`src/rtl/des_ks_pkg.sv`:
```
// Shared tables, types and helpers for the sequential DES/3DES key scheduler.
// Bit numbering follows DES: bit 1 is the MSB of each table's source word.
package des_ks_pkg;

  localparam int KEY_W = 64;
  localparam int CD_W  = 28;
  localparam int SK_W  = 48;

  typedef enum logic {
    IDLE,
    EMIT
  } state_t;

  localparam int PC1 [56] = '{
    57, 49, 41, 33, 25, 17,  9,
     1, 58, 50, 42, 34, 26, 18,
    10,  2, 59, 51, 43, 35, 27,
    19, 11,  3, 60, 52, 44, 36,
    63, 55, 47, 39, 31, 23, 15,
     7, 62, 54, 46, 38, 30, 22,
    14,  6, 61, 53, 45, 37, 29,
    21, 13,  5, 28, 20, 12,  4
  };

  localparam int PC2 [48] = '{
    14, 17, 11, 24,  1,  5,
     3, 28, 15,  6, 21, 10,
    23, 19, 12,  4, 26,  8,
    16,  7, 27, 20, 13,  2,
    41, 52, 31, 37, 47, 55,
    30, 40, 51, 45, 33, 48,
    44, 49, 39, 56, 34, 53,
    46, 42, 50, 36, 29, 32
  };

  // Entry i is the left shift that produces round i+1.
  localparam logic [1:0] SHIFT [16] = '{
    2'd1, 2'd1, 2'd2, 2'd2, 2'd2, 2'd2, 2'd2, 2'd2,
    2'd1, 2'd2, 2'd2, 2'd2, 2'd2, 2'd2, 2'd2, 2'd1
  };

  // Entry i is the right shift that steps back to round 16-i.
  localparam logic [1:0] RSHIFT [16] = '{
    2'd0, 2'd1, 2'd2, 2'd2, 2'd2, 2'd2, 2'd2, 2'd2,
    2'd1, 2'd2, 2'd2, 2'd2, 2'd2, 2'd2, 2'd2, 2'd1
  };

  function automatic logic [2*CD_W-1:0] pc1(
    input logic [KEY_W-1:0] k
  );
    logic [2*CD_W-1:0] r;
    r = '0;
    for (int i = 0; i < 2*CD_W; i++)
      r[2*CD_W-1-i] = k[KEY_W-PC1[i]];
    return r;
  endfunction

  function automatic logic [CD_W-1:0] rotl28(
    input logic [CD_W-1:0] x,
    input logic [1:0]      n
  );
    logic [CD_W-1:0] r;
    case (n)
      2'd1:    r = {x[CD_W-2:0], x[CD_W-1]};
      2'd2:    r = {x[CD_W-3:0], x[CD_W-1:CD_W-2]};
      default: r = x;
    endcase
    return r;
  endfunction

  function automatic logic [CD_W-1:0] rotr28(
    input logic [CD_W-1:0] x,
    input logic [1:0]      n
  );
    logic [CD_W-1:0] r;
    case (n)
      2'd1:    r = {x[0], x[CD_W-1:1]};
      2'd2:    r = {x[1:0], x[CD_W-1:2]};
      default: r = x;
    endcase
    return r;
  endfunction

endpackage

```
`src/rtl/des_key_schedule_seq_pc2.sv`:
```
// DES permuted choice 2: selects 48 subkey bits from the 56-bit C||D word.
// Pure combinational wiring.
module des_pc2
  import des_ks_pkg::*;
(
  input  logic [2*CD_W-1:0] cd,
  output logic [SK_W-1:0]   sk
);

  // Table-driven bit gather
  always_comb begin
    sk = '0;
    for (int i = 0; i < SK_W; i++)
      sk[SK_W-1-i] = cd[2*CD_W-PC2[i]];
  end

endmodule

```
`src/rtl/des_key_schedule_seq.sv`:
```
// Sequential DES/3DES key scheduler: one 48-bit subkey per beat, EDE order.
// Optional odd-parity key check enabled by DES_KS_PARITY_CHECK_EN.
module des_key_schedule_seq
  import des_ks_pkg::*;
#(
  parameter int NUM_KEYS = 1,
  parameter int ROUNDS   = 16
) (
  input  logic                      clk,
  input  logic                      rst_n,
  input  logic                      key_valid,
  output logic                      key_ready,
  input  logic [KEY_W*NUM_KEYS-1:0] key,
  input  logic                      decrypt,
  output logic                      sk_valid,
  input  logic                      sk_ready,
  output logic [SK_W-1:0]           subkey,
  output logic [3:0]                sk_round,
  output logic [1:0]                sk_stage,
  output logic                      sk_last,
  output logic                      busy,
  output logic                      key_err
);

  localparam int         KW       = KEY_W * NUM_KEYS;
  localparam logic [1:0] LAST_STG = 2'(NUM_KEYS - 1);
  localparam logic [3:0] LAST_RND = 4'(ROUNDS - 1);

  if (!(NUM_KEYS == 1 || NUM_KEYS == 3)) begin : g_bad_nk
    $error("des_key_schedule_seq: NUM_KEYS must be 1 or 3");
  end
  if (ROUNDS != 16) begin : g_bad_rounds
    $error("des_key_schedule_seq: ROUNDS must be 16");
  end

  state_t            state_q, state_d;
  logic [KW-1:0]     key_q, key_d;
  logic              dec_q, dec_d;
  logic [3:0]        round_q, round_d;
  logic [1:0]        stage_q, stage_d;
  logic [2*CD_W-1:0] cd_q, cd_d;
  logic              rev_now;
  logic [3:0]        rnext;

  // Stage s uses key s (encrypt) or key N-1-s (decrypt); odd stages flip.
  function automatic logic [2*CD_W-1:0] stage_init(
    input logic [KW-1:0] keys,
    input logic          dec,
    input logic [1:0]    stg
  );
    int                idx;
    logic              rev;
    logic [KEY_W-1:0]  kk;
    logic [2*CD_W-1:0] cd;
    idx = dec ? (NUM_KEYS - 1 - int'(stg)) : int'(stg);
    rev = dec ^ stg[0];
    kk  = keys[KEY_W*(NUM_KEYS-1-idx) +: KEY_W];
    cd  = pc1(kk);
    if (!rev)
      cd = {rotl28(cd[2*CD_W-1:CD_W], 2'd1),
            rotl28(cd[CD_W-1:0], 2'd1)};
    return cd;
  endfunction

`ifdef DES_KS_PARITY_CHECK_EN
  logic key_err_q, key_err_d;

  function automatic logic par_ok(input logic [KW-1:0] k);
    logic ok;
    ok = 1'b1;
    for (int i = 0; i < KW/8; i++)
      if (!(^k[8*i +: 8])) ok = 1'b0;
    return ok;
  endfunction
`endif

  assign rev_now = dec_q ^ stage_q[0];
  assign rnext   = round_q + 4'd1;

  // Next-state: job accept, per-beat rotation, stage rollover
  always_comb begin
    state_d = state_q;
    key_d   = key_q;
    dec_d   = dec_q;
    round_d = round_q;
    stage_d = stage_q;
    cd_d    = cd_q;
`ifdef DES_KS_PARITY_CHECK_EN
    key_err_d = 1'b0;
`endif
    unique case (state_q)
      IDLE: begin
        if (key_valid) begin
`ifdef DES_KS_PARITY_CHECK_EN
          if (!par_ok(key)) begin
            key_err_d = 1'b1;
          end else begin
`else
          begin
`endif
            key_d   = key;
            dec_d   = decrypt;
            stage_d = 2'd0;
            round_d = 4'd0;
            cd_d    = stage_init(key, decrypt, 2'd0);
            state_d = EMIT;
          end
        end
      end
      EMIT: begin
        if (sk_ready) begin
          if (round_q != LAST_RND) begin
            round_d = rnext;
            if (rev_now)
              cd_d = {rotr28(cd_q[2*CD_W-1:CD_W], RSHIFT[rnext]),
                      rotr28(cd_q[CD_W-1:0], RSHIFT[rnext])};
            else
              cd_d = {rotl28(cd_q[2*CD_W-1:CD_W], SHIFT[rnext]),
                      rotl28(cd_q[CD_W-1:0], SHIFT[rnext])};
          end else if (stage_q != LAST_STG) begin
            stage_d = stage_q + 2'd1;
            round_d = 4'd0;
            cd_d    = stage_init(key_q, dec_q, stage_q + 2'd1);
          end else begin
            state_d = IDLE;
          end
        end
      end
    endcase
  end

  // State and datapath registers
  always_ff @(posedge clk or negedge rst_n) begin
    if (!rst_n) begin
      state_q <= IDLE;
      key_q   <= '0;
      dec_q   <= 1'b0;
      round_q <= 4'd0;
      stage_q <= 2'd0;
      cd_q    <= '0;
    end else begin
      state_q <= state_d;
      key_q   <= key_d;
      dec_q   <= dec_d;
      round_q <= round_d;
      stage_q <= stage_d;
      cd_q    <= cd_d;
    end
  end

`ifdef DES_KS_PARITY_CHECK_EN
  // One-cycle parity reject pulse
  always_ff @(posedge clk or negedge rst_n) begin
    if (!rst_n) key_err_q <= 1'b0;
    else        key_err_q <= key_err_d;
  end
  assign key_err = key_err_q;
`else
  assign key_err = 1'b0;
`endif

  des_pc2 u_pc2 (
    .cd (cd_q),
    .sk (subkey)
  );

  assign key_ready = (state_q == IDLE);
  assign busy      = (state_q == EMIT);
  assign sk_valid  = (state_q == EMIT);
  assign sk_round  = round_q;
  assign sk_stage  = stage_q;
  assign sk_last   = (state_q == EMIT) && (stage_q == LAST_STG)
                  && (round_q == LAST_RND);

endmodule

```
`config.mk`:
```
export PLATFORM = asap7
export DESIGN_NAME = des_key_schedule_seq
export DESIGN_NICKNAME = d
export VERILOG_FILES = /design/src/rtl/des_ks_pkg.sv /design/src/rtl/des_key_schedule_seq_pc2.sv /design/src/rtl/des_key_schedule_seq.sv
export SDC_FILE = /design/constraint.sdc
export NUM_CORES = 1
export LEC_CHECK = 0
export BUFFER_PORTS_ARGS = -buffer_cell BUFx2_ASAP7_75t_R
export CORE_UTILIZATION = 50
export CORNER = TC
export CTS_BUF_LIST = BUFx4_ASAP7_75t_R BUFx8_ASAP7_75t_R BUFx16f_ASAP7_75t_R
export DETAILED_ROUTE_END_ITERATION = 16
export MAX_ROUTING_LAYER = M5
export PLACE_DENSITY = 0.74
export SLEW_MARGIN = 10
export SYNTH_ARGS = -nofsm -noshare
export SYNTH_HDL_FRONTEND = slang
export SYNTH_SLANG_ARGS = --single-unit
```
`constraint.sdc`:
```
# times in ps, capacitances in fF
create_clock -name clk -period 330 [get_ports clk]
set_clock_uncertainty 20 [all_clocks]
set_input_delay 33 -clock clk [delete_from_list [all_inputs] [get_ports clk]]
set_output_delay 33 -clock clk [all_outputs]
set_load 2 [all_outputs]
```
; ---- After elaboration in Yosys (flattened, before gate mapping)
; Memory sizes are Yosys's and may differ from the RTL's.
; Cells that the tools add are included.
[totals]
register_bits = 128
mem_bits_ro = 64
output_inout_bits = 59
wordCells = 71
n_memories = 2
[classes]
add_sub_neg = 4
order_cmp = 1
n_eq_ne = 13
shifts = 1
muxes = 32
bitwise_logic = 4
reduce_logical = 8
[memory_table]
columns = name, words, word_bits, read_ports, rd_ports_with_merged_regs, wr, line_no
row1 = (name not given), 16, 2, 1, 0, 0, des_key_schedule_seq.sv:119  ; rotl28(cd_q[CD_W-1:0], SHIFT[rnext])};
row2 = (name not given), 16, 2, 1, 0, 0, des_key_schedule_seq.sv:116  ; rotr28(cd_q[CD_W-1:0], RSHIFT[rnext])};
[op_table]
columns = operator, n
row1 = 56-bit two-way mux, 7
row2 = 28-bit one-hot mux with 2 select lines, 4
row3 = 56-bit one-hot mux with 2 select lines, 1
row4 = 64-bit by 32-bit indexed part select with 64-bit output, 1
row5 = 26-bit two-way mux, 1
row6 = "1-bit by 26-bit subtractor with 26-bit output, first input constant", 1
row7 = 2-bit two-way mux, 8
row8 = 4-bit two-way mux, 4
row9 = "5-bit by 3-bit != test with 1-bit output, second input constant", 2
row10 = 4-bit one-hot mux with 2 select lines, 1
row11 = "2-bit != test, second input constant", 3
row12 = "5-bit >= comparator, second input constant", 1
row13 = 4-bit inverter with 5-bit output, 1
row14 = 5-bit AND reduction, 1
row15 = "4-bit by 1-bit adder with 4-bit output, second input constant", 1
row16 = "2-bit by 1-bit equality test with 1-bit output, second input constant", 2
row17 = "2-bit equality test, second input constant", 2
row18 = "4-bit equality test, second input constant", 1
row19 = 1-bit two-way mux, 4
row20 = "4-bit != test, second input constant", 1
row21 = 2-bit one-hot mux with 2 select lines, 1
row22 = 4-bit AND reduction, 1
row23 = "3-bit by 1-bit != test with 1-bit output, second input constant", 1
row24 = 3-bit AND reduction, 1
row25 = other kinds (10), 12

; ---- Depth between registers and ports, before layout
; Gate-level depths: netlist of run 1.
[logic_depth]
depth_word = 11
mapped_depth = 8
mapped_depth_nobuf = 5

; ---- By module
; From an unflattened synthesis of run 1, not the netlist that was laid out.
[unflattened]
hier_cells = 1223
hier_area_um2 = 144.984
[by_module_without_submodules]
columns = module, instances, cells_each, area_each_um2
row1 = des_key_schedule_seq, 1, 1175, 141.484
row2 = des_pc2, 1, 48, 3.499

; ---- Worst setup path before layout of run 1
; Ideal clock, no wire load.
[synth_timing]
path_type = register -> register
start = reg round_q[1] (netlist: sk_round[1])
end = reg cd_q[3]
setup_ps = 21.0
arrival_ps = 286.4
required_time_ps = 289.0
path_slack_ps = 2.6
stages_incl_launch_ff = 8
path_buffers = 2
period_less_slack_ps = 327.4
path_cell_list = DFFASRHQNx1 -> AND4x1 -> BUFx2 -> BUFx2 -> OR3x1 -> OA211x2 -> OR3x1 -> NAND2x2
[synth_between]
elab_chain_len = 11
elab_cells_between_ends = 23
classes_between = add/sub: 1 / eq/ne: 8 / mux: 10 / bitwise: 1 / reduce/logical: 1 / memory: 2
[synth_rtl]
columns = item, line_no
row1 = start: declaration, des_key_schedule_seq.sv:39  ; logic [3:0] round_q, round_d;
row2 = start signal: assignment, des_key_schedule_seq.sv:145  ; round_q <= round_d;
row3 = 4-bit by 1-bit adder with 4-bit output, des_key_schedule_seq.sv:78  ; assign rnext = round_q + 4'd1;
row4 = 4-bit inverter with 5-bit output (implied by the code), "des_key_schedule_seq.sv:116, des_key_schedule_seq.sv:119"
row5 = memory 16 x 2 bit (on tied branches), -
row6 = 2-bit two-way mux (on tied branches) (2 in a row), "des_key_schedule_seq.sv:119, des_key_schedule_seq.sv:116"
row7 = 2-bit equality test (tied with other cells), -
row8 = 28-bit one-hot mux with 2 select lines (on tied branches), "des_ks_pkg.sv:63, des_ks_pkg.sv:76"
row9 = 56-bit two-way mux, des_key_schedule_seq.sv:114  ; if (rev_now)
row10 = 56-bit two-way mux, des_key_schedule_seq.sv:112  ; if (round_q != LAST_RND) begin
row11 = 56-bit two-way mux, des_key_schedule_seq.sv:111  ; if (sk_ready) begin
row12 = 56-bit one-hot mux with 2 select lines, des_key_schedule_seq.sv:91  ; unique case (state_q)
row13 = end signal: assignment, des_key_schedule_seq.sv:140  ; cd_q <= '0;
row14 = end signal: assignment, des_key_schedule_seq.sv:147  ; cd_q <= cd_d;
row15 = end: declaration, des_key_schedule_seq.sv:41  ; logic [2*CD_W-1:0] cd_q, cd_d;
; Parallel ways exist; a longest one is shown, timed or not. The select of a mux whose other input is x is not followed.
; A chain may end at the register's enable or synchronous reset.

; ---- Final worst setup path of run 1
[layout_timing]
start = reg round_q[0] (netlist: sk_round[0])
end = out sk_last
[layout_between]
elab_chain_len = 2
[layout_rtl]
columns = item, line_no
row1 = 4-bit equality test, des_key_schedule_seq.sv:173  ; && (round_q == LAST_RND);
row2 = 1-bit logical AND, des_key_schedule_seq.sv:173
row3 = end: declaration, des_key_schedule_seq.sv:20  ; output logic sk_last,
; Every way passes these cells.

==> summary.txt, run 1 <==
Outcome
  • Status: finished, violations left
  • Violated checks: negative setup slack

Timing
  • TNS Setup: -713 ps
  • Final Max Tran Viols: 0
  • Max transition margin: 52.0%
  • Min Tclk post-route: ~350 ps
  • Pin slew with the least headroom to its limit: 153 ps
  • Final setup violation count: 54
  • Final worst setup slack: -23.4 ps
  • Fmax: ~2800 MHz
  • Final Hold Viols: 0
  • WHS: between 2 and 3 ps
  • RSZ-0062 raised after global routing: yes
  • Period utilization: 107%

Global route
  • Total Routing Usage GR: 18.1%
  • First-pass GRT wire length: between 6000 and 7000 um
  • Largest net degree at the start of global routing: 74
  • Grt ovf: 0
  • Vias in the first global route: ~12k

Final layout
  • Ant diodes: 0
  • Fillers: 1,414
  • Share of cells above drive strength 1: between 40% and 50%
  • Nets: 1,675
  • Area grow syn2layout: 32.7%
  • Design Area, Final: approximately 180 um2
  • Post-Layout Cell Count: between 1.5k and 2k

Die
  • Die height: between 15 and 20 um
  • Die Area: around 350 um2
  • Core footprint: 273 um2
  • Num ports: 128
  • Die span in x: approximately 19 um
  • Initial core utilization: about half
  • Rows: 61

Logic synthesis
  • Synth top cells by count: 140 x BUFx2, 125 x AO21x1, 120 x DFFASRHQNx1
  • Synth Warn #: 1
  • Avg Cell Area, Syn: between 0.1 and 0.15 um2
  • Main flop type after synthesis: DFFASRHQNx1
  • Yosys top cell area share: between 30% and 40%
  • Synth area leaders: DFFASRHQNx1 33%, OA211x2 9.9%, AO21x1 7.9%
  • Post-synth cell types: 33
  • Syn Inst Count: 1,129
  • Top-count cell post-synth: BUFx2
  • Asr flop ratio synth: between 90% and 100%
  • Area leader, netlist: DFFASRHQNx1
  • Mapped cell area: around 140 um2
  • Seq/Total Area, Yosys: roughly 33%
  • Flops & latches, synth: 120

Power
  • Overall power: ~4.2 mW
  • VDD IR max: ~12,000 uV
  • Lkg Pwr: about 150 nW
  • Power per cell area: ~23,000 mW/mm2

Clocking
  • Max H-tree Level: 4
  • Worst skew pair latency: 107 ps
  • Longest Clk Path Bufs: 2
  • Reg clk slew, reported paths: around 13 ps
  • CTS root buf: BUFx4
  • Clk sink count: 120
  • CTS tree: built
  • TritonCTS Buffers: 17

Detailed routing
  • DRT Wirelength: between 4000 and 5000 um
  • Post-DRT Antenna Nets: 0
  • WL M2: around 1300 um
  • Wire length on M3: just under 2000 um
  • Drt drc: 0
  • DRT iter0 DRCs: roughly 480
  • M4 routed WL: 689 um
  • Routed length per instance: ~2.4 um
  • DR pass1 iterations: 4
  • Total number of vias: between 10k and 15k
  • Vias per inst: 7.68

Run
  • Max cap viols: 0

Placed design
  • Placed Area: about 150 um2
  • HPWL after DPL: 2360 um
  • Port buffer count: about 120
  • Routability cong.: around 0.64
  • Placed cells: around 1.4k

Critical path
  • WP data arrival: roughly 300 ps
  • CP Capture Type: primary output
  • CP Max Fanout: 2
  • Crit start category: register
  • Req. time, crit path: 277 ps
  • Crit path kind: reg2out

Min path
  • Min-delay worst type: in2reg
critical path, stage by stage, from the launching register on:
cell and delay [ps]:
DFFASRHQNx1 62, OR4x1 51, BUFx6f 23, OR2x2 24, NOR2x1 12, BUFx3 21
layout make-up:
type | count | area, um2 | area share (%)
clock inverter | 5 | 0.292 | 0.159
tap | 122 | 3.56 | 1.94
sequential | 120 | 45.5 | 24.8
inverter | 73 | 3.25 | 1.77
clock buffer | 23 | 6.07 | 3.31
tie | 121 | 5.29 | 2.89
multi-input combinational | 778 | 77.4 | 42.3
timing repair buffer | 495 | 41.8 | 22.8
where the power goes:
part	leakage [nW]	switching, mW	total, mW	internal, mW
Combinational	116	1.19	2.60	1.40
Clock	9.63	0.199	0.591	0.392
Sequential	20.9	0.237	0.977	0.741
cell usage in the layout, fill, tap and decap left out, drive strengths merged:
cell type,instances
BUF,518
AO21,125
DFFASRHQN,120
TIEHI,120
OA211,117
NAND2,106
AND2,99
NOR2,95
INV,78
OR3,76
AO221,50
AO32,41
OA21,23
AND3,18
AO22,11
OR2,4
OAI21,3
AND4,2
OR5,2
OR4,1
OA22,1
XNOR2,1
AOI211,1
XOR2,1
OAI22,1
TIELO,1
timing repair:
item	in CTS	in global routing
pin swaps	50	46
gates cloned	17	7
hold buffers	276	0
hold endpoints to repair	238	0
gates resized for setup	59	26
setup buffers	14	13
endpoints found under the setup margin	56	57
stage by stage:
step | worst slack (ps) | utilization (%)
2_1_floorplan | 2.59 | -
3_3_place_gp | -7.88 | 54.6
3_5_place_dp | -13.7 | 54.6
4_1_cts | -24.4 | 66.0
5_1_grt | -31.2 | 67.1
6_report | -23.4 | 67.1
per-layer routing:
metal,share of wire [%],track usage [%],up-vias
M2,33,34.1,7019
M1,-,-,4788
M7,0,-,-
M3,47,27.0,1386
M6,0,-,0
M5,2.9,3.12,0
M4,17,4.13,143
sequential cells by signal (all words and copies together), names as in the netlist:
name,flops
busy,1
cd_q,56
dec_q,1
key_q,56
sk_round,4
sk_stage,2
kinds of logic after synthesis:
family | count (synthesis) | share of synthesized area (%)
AO/OA/AOI/OAI | 373 | 30.0
XOR/XNOR | 2 | 0.232
buffers and inverters | 230 | 11.0
flip-flops | 120 | 33.0
other | 2 | 0.0634
AND/OR/NAND/NOR | 402 | 25.7
path summary, 6_finish.rpt:
check                       startpoint   endpoint  slack, ps  depth (start not counted)
setup / recovery           sk_round[0]    sk_last        -23                          5
hold / removal                 key[27]  key_q[27]          3                          6
setup reg to reg           sk_round[0]   cd_q[48]        -23                          8
hold reg to reg               cd_q[31]   cd_q[31]         59                          2
max in group asynchronous        rst_n  key_q[29]        160                          7
min in group asynchronous        rst_n   cd_q[45]          5                          6
(Power assumes the default switching activity.)
==> run 2, diff against run 1 <==
CORE_ASPECT_RATIO = 0.6   (was not set)
CORE_UTILIZATION = 54   (was 50)
PLACE_DENSITY = 0.79   (was 0.74)
==> summary.txt, run 2 (synthesized netlist as in run 1, its figures left out) <==
Placed design
  • Post-Place Setup Slack: -15.3 ps (-1.59 ps)
  • Port buffer count: 118 (unchanged)
  • Routability cong.: 0.667 (+4.6%)
  • HPWL after DPL: 2370 um (+0.41%)

Final layout
  • Ant diodes: 0 (unchanged)
  • Area grow syn2layout: 32.2%
  • Fillers: 1,204 (-15%)
  • Nets: 1,671 (-0.24%)
  • Commonest cells after routing, fill and taps aside: 404 x BUFx2, 125 x AO21x1, 120 x DFFASRHQNx1, 120 x TIEHIx1, 117 x OA211x2
  • Share of cells above drive strength 1: 48.9% (about the same)
  • Commonest non-fill, non-tap cell in the layout: BUFx2
  • Final core area utilization: 73.0% (+5.9 points)

Global route
  • First-pass GRT wire length: 6170 um (+0.15%)
  • Grt ovf: 0 (unchanged)
  • Total Routing Usage GR: 19.3% (+1.2 points)
  • Largest net degree at the start of global routing: 69 (-6.8%)
  • Vias in the first global route: 11.7k (-0.24%)

Clocking
  • Clk sink count: 120 (unchanged)
  • Max H-tree Level: 4 (unchanged)
  • Reg clk slew, reported paths: 13 ps (about the same)
  • Worst skew pair latency: 112 ps (+5 ps)
  • Longest Clk Path Bufs: 2 (unchanged)
  • TritonCTS Buffers: 17 (unchanged)
  • CTS root buf: BUFx4
  • CTS tree: built

Power
  • VDD IR max: 11,200 uV (-7.0%)
  • Overall power: 4.21 mW (+0.98%)
  • Lkg Pwr: 146 nW (-0.20%)
  • Power per cell area: 23,100 mW/mm2 (+1.3%)

Critical path
  • WP data arrival: 433 ps (+133 ps)
  • CP startpoint: sk_round[1]
  • R2r endpoint: cd_q[16]
  • CP Max Fanout: 5 (+3)
  • Crit path capture: cd_q[16]
  • R2R cell count: 11 (+3)
  • Crit start category: register
  • CP Capture Type: register
  • Req. time, crit path: 399 ps (+122 ps)
  • Reg-to-reg critical path startpoint: sk_round[1]
  • Crit path kind: reg2reg
  • R2r setup slk: -34 ps (-11 ps)

Timing
  • Fmax: 2740 MHz (-3.0%)
  • Period utilization: 110% (+3.3 points)
  • Min Tclk post-route: 364 ps (+11.0 ps)
  • Max transition margin: 40.9% (-11 points)
  • Final Max Tran Viols: 0 (unchanged)
  • RSZ-0062 raised after global routing: yes
  • TNS Setup: -1275 ps (-562 ps)
  • WHS: 2.06 ps (-0.913 ps)
  • Final setup violation count: 57 (+5.6%)
  • Final Hold Viols: 0 (unchanged)
  • Pin slew with the least headroom to its limit: 189 ps (+35.5 ps)
  • Final worst setup slack: -34.4 ps (-11.0 ps)

Detailed routing
  • Total number of vias: 13.5k (+1.4%)
  • Drt drc: 0 (unchanged)
  • Vias per inst: 7.94 (+3.4%)
  • Highest metal used: M5
  • Post-DRT Antenna Nets: 0 (unchanged)
  • DRT iter0 DRCs: 520 (+9.0%)
  • Wire length on M3: 2050 um (+6.1%)
  • Routed length per instance: 2.44 um (+3.8%)
  • M4 routed WL: 707 um (+2.6%)
  • DR pass1 iterations: 4 (unchanged)
  • WL M2: 1290 um (-4.1%)
  • DRT Wirelength: 4160 um (+1.8%)

Run
  • Max cap viols: 0 (unchanged)

Outcome
  • Violated checks: negative setup slack
  • Status: finished, violations left

Die
  • Die height: 14.4 um (-23%)
  • Num ports: 128 (unchanged)
  • Die Area: 326 um2 (-6.0%)
  • Die span in x: 22.6 um (+22%)
  • Initial core utilization: 55.2% (+4.7 points)
  • Rows: 45 (-26%)
  • Core footprint: 250 um2 (-8.4%)

Min path
  • Min-delay worst type: in2reg
-- run 2: cell count changes in the layout (fill, tap and decap cells not counted), sizes merged --
cell and change:
BUF -5, NOR2 -1, INV +5
-- run 2: repair_timing --
item | in CTS | in global routing
hold buffers | 281 | 7
endpoints found under the hold margin | 239 | 6
setup buffers | 10 | 10
pin swaps | 56 | 25
gates resized for setup | 36 | 29
endpoints found under the setup margin | 56 | 57
gates cloned | 10 | 11
-- run 2: how the worst min path moves through the flow --
stage / startpoint / to / slack [ps] / depth (start not counted)
CTS: key[55] / key_q[55] / -21 / 5
detailed placement: rst_n / key_q[26] / 35 / 1
global placement: rst_n / key_q[26] / 36 / 1
global route: key[10] / cd_q[19] / -1 / 6
finish: key[10] / cd_q[19] / 2 / 6
floorplan: rst_n / busy / -8 / 0
-- run 2: where the power goes --
group / leakage, nW / total [mW] / switching (mW) / internal [mW]
combinational: 115 / 2.63 / 1.20 / 1.42
sequential: 20.9 / 0.981 / 0.241 / 0.740
clock: 9.63 / 0.600 / 0.216 / 0.384
-- run 2: through the flow --
step / instances / cell area (um2)
2_1_floorplan: 1248 / 143
3_3_place_gp: 1348 / 149
3_5_place_dp: 1348 / 149
4_1_cts: 1680 / 179
5_1_grt: 1704 / 183
6_report: 1704 / 183
-- run 2: per-layer routing --
layer / up-vias / GRT usage, %
M5: 0 / 3.25
M1: 4782 / -
M2: 7094 / 34.1
M7: - / -
M6: 0 / -
M4: 157 / 4.27
M3: 1491 / 30.6
-- run 2: area by class of cell --
cell class	count	area, um2	area share (%)
repair buffers	492	42.1	23.1
clock inverters	10	0.642	0.351
inverters	73	3.25	1.78
clock buffers	21	5.79	3.17
flip-flops and latches	120	45.5	24.9
tie cells	121	5.29	2.90
multi-input cells	777	77.4	42.4
well taps	90	2.62	1.44
-- run 2: worst max-delay path, stage by stage, from the launching register on --
cell and delay, ps:
DFFASRHQNx1 66, BUFx3 30, BUFx6f 18, AOI211x1 20
BUFx3 25, NOR2x2 20, BUFx6f 26, BUFx12f 20
BUFx12f 19, OA211x2 32, NOR2x1 13, AO221x1 28
==> run 3, diff against run 2 <==
CORE_UTILIZATION = 55   (was 54)
CTS_BUF_LIST = BUFx8_ASAP7_75t_R   (was BUFx4_ASAP7_75t_R BUFx8_ASAP7_75t_R BUFx16f_ASAP7_75t_R)
PLACE_DENSITY = 0.8   (was 0.79)
==> summary.txt, run 3 (synthesized netlist as in run 1, its figures left out) <==
Outcome
  • Status: finished, violations left
  • Violated checks: negative setup slack

Critical path
  • Worst Path Buf+Inv: 2 (-4)
  • CP cell instances: OR4x1, INVx2, AND4x1, BUFx10, AO32x1, AO221x1
  • Reg-to-reg critical path startpoint: sk_round[0]
  • Family with the most delay on the worst path: simple AND/OR/NAND/NOR gates
  • Crit path kind: reg2reg
  • WP data arrival: 362 ps (-71 ps)
  • Req. time, crit path: 354 ps (-44 ps)
  • CP max stage delay: 65 ps (about the same)
  • Slowest CP cell: DFFASRHQNx1
  • CP Max Fanout: 50 (+45)
  • Crit start category: register
  • R2r setup slk: -8 ps (+26 ps)
  • R2r endpoint: cd_q[32]
  • CP Capture Type: register
  • R2R cell count: 6 (-5)

Min path
  • Worst Hold Depth: 4 (-2)
  • Hold path start: key[12]
  • Min-delay worst type: in2reg
  • Worst Hold End: key_q[12]

Die
  • Die span in x: 22.5 um (-0.83%)
  • Die Area: 320 um2 (-1.6%)
  • Core footprint: 248 um2 (-0.79%)
  • Die height: 14.3 um (-0.79%)
  • Num ports: 128 (unchanged)
  • Initial core utilization: 55.7% (+0.44 points)
  • Rows: 45 (unchanged)

Detailed routing
  • Post-DRT Antenna Nets: 0 (unchanged)
  • DRT iter0 DRCs: 550 (+5.8%)
  • Routed length per instance: 2.40 um (-1.7%)
  • DR pass1 iterations: 4 (unchanged)
  • Drt drc: 0 (unchanged)
  • Vias per inst: 8.08 (+1.9%)
  • DRT Wirelength: 3570 um (-14%)
  • Total number of vias: 12.0k (-11%)

Placed design
  • Port buffer count: 118 (unchanged)
  • HPWL after DPL: 2380 um (+0.14%)
  • Placed Area: 148 um2 (-0.69%)
  • Routability cong.: 0.633 (-5.0%)
  • Placed cells: 1,341 (-0.52%)

Clocking
  • Clk sink count: 120 (unchanged)
  • Reg clk slew, reported paths: 15 ps (about the same)
  • Max H-tree Level: 4 (unchanged)
  • Worst skew pair latency: 64 ps (-48 ps)
  • CTS root buf: BUFx8
  • Longest Clk Path Bufs: 2 (unchanged)
  • TritonCTS Buffers: 17 (unchanged)
  • CTS tree: built

Timing
  • Final Hold Viols: 0 (unchanged)
  • Period utilization: 102% (-7.9 points)
  • Fmax: 2960 MHz (+7.7%)
  • Min Tclk post-route: 338 ps (-26.2 ps)
  • Max transition margin: 49.7% (+8.7 points)
  • RSZ-0062 raised after global routing: yes
  • Final Max Tran Viols: 0 (unchanged)
  • Final setup violation count: 46 (-19%)
  • WHS: 3.67 ps (+1.61 ps)
  • Final worst setup slack: -8.21 ps (+26.2 ps)
  • Pin slew with the least headroom to its limit: 161 ps (-27.9 ps)
  • TNS Setup: -174 ps (+1100 ps)

Power
  • Power per cell area: 22,300 mW/mm2 (-3.3%)
  • Lkg Pwr: 116 nW (-21%)
  • VDD IR max: 8090 uV (-28%)
  • Switch Pwr: 1.48 mW (-11%)
  • Switch share: 41.2% (+1.8 points)
  • Internal: 2.11 mW (-17%)
  • Comb pwr share: 62.8% (+0.4 points)
  • Clk network pwr share: 10.0% (-4.3 points)
  • Sequential share of power: 27.2% (+3.9 points)

Global route
  • Grt ovf: 0 (unchanged)
  • Total Routing Usage GR: 17.2% (-2.1 points)
  • First-pass GRT wire length: 5500 um (-11%)
  • Vias in the first global route: 10.4k (-11%)
  • Largest net degree at the start of global routing: 67 (-2.9%)

Final layout
  • Ant diodes: 0 (unchanged)
  • Commonest non-fill, non-tap cell in the layout: BUFx2
  • Area grow syn2layout: 16.4%
  • Post-Layout Cell Count: 1,485 (-13%)
  • Share of cells above drive strength 1: 40.4% (-8.6 points)
  • Fillers: 1,360 (+13%)
  • Nets: 1,453 (-13%)
  • Design Area, Final: 161 um2 (-12%)
  • Commonest cells after routing, fill and taps aside: 221 x BUFx2, 125 x AO21x1, 120 x DFFASRHQNx1, 120 x TIEHIx1, 117 x OA211x2

Run
  • Max cap viols: 0 (unchanged)
run 3: cell types whose count changed in the layout (fill, tap and decap cells not counted), sizes merged:
cell / before / now
BUF: 513 / 292
INV: 83 / 85
run 3: repair_timing:
item | CTS | global route
resized for setup | 6 | 17
setup buffers | 0 | 10
hold buffers | 103 | 2
pin swaps | 1 | 47
cloned | 0 | 1
endpoints found under the setup margin | 32 | 50
endpoints found under the hold margin | 91 | 3
run 3: worst max-delay path by stage:
stage                           start        to  slack (ps)  cells after the start
after global placement    sk_round[2]  cd_q[40]          -2                      7
final                     sk_round[0]  cd_q[32]          -8                      6
after floorplan           sk_round[1]   cd_q[3]           3                      7
after global routing      sk_round[0]   cd_q[4]          -9                      8
after CTS                 sk_round[3]   sk_last        0.04                      5
after detailed placement  sk_round[2]  cd_q[40]          -6                      7
run 3: routing by layer:
layer	wire, um	up-vias	track usage, %
M3	1690	1200	25.4
M7	0	-	-
M1	-	4345	-
M4	576	120	3.11
M5	86	0	2.68
M2	1210	6340	33.4
M6	0	0	-
run 3: tightest hold or removal path: stages:
cell    delay [ps]
BUFx2           15
BUFx2           19
AND3x1          15
AO21x1          17
run 3: final cells by class:
| type | instances | area, um2 | share of cell area (%) |
|---|---|---|---|
| clock inverter | 12 | 0.598 | 0.372 |
| inverter | 73 | 3.25 | 2.02 |
| timing repair buffer | 274 | 22.9 | 14.3 |
| sequential | 120 | 45.5 | 28.3 |
| tap | 90 | 2.62 | 1.63 |
| multi-input combinational | 777 | 77.3 | 48.1 |
| clock buffer | 18 | 3.15 | 1.96 |
| tie | 121 | 5.29 | 3.29 |
run 3: stage by stage:
stage | setup slack, ps | power, mW | util (%)
floorplan | 2.59 | 2.89 | -
CTS | 0.0447 | 3.52 | 64.2
detailed placement | -5.75 | 3.13 | 59.6
global route | -8.99 | 3.71 | 64.8
global placement | -2.32 | 3.11 | 59.6
finish | -8.21 | 3.58 | 64.8
run 3: power by group through the flow:
stage          sequential, mW  clock (mW)  combinational (mW)
4_1_cts                 0.970       0.360                2.19
3_3_place_gp            0.974           0                2.14
2_1_floorplan           0.946           0                1.95
3_5_place_dp            0.978           0                2.15
5_1_grt                 0.989       0.377                2.34
6_report                0.975       0.359                2.25
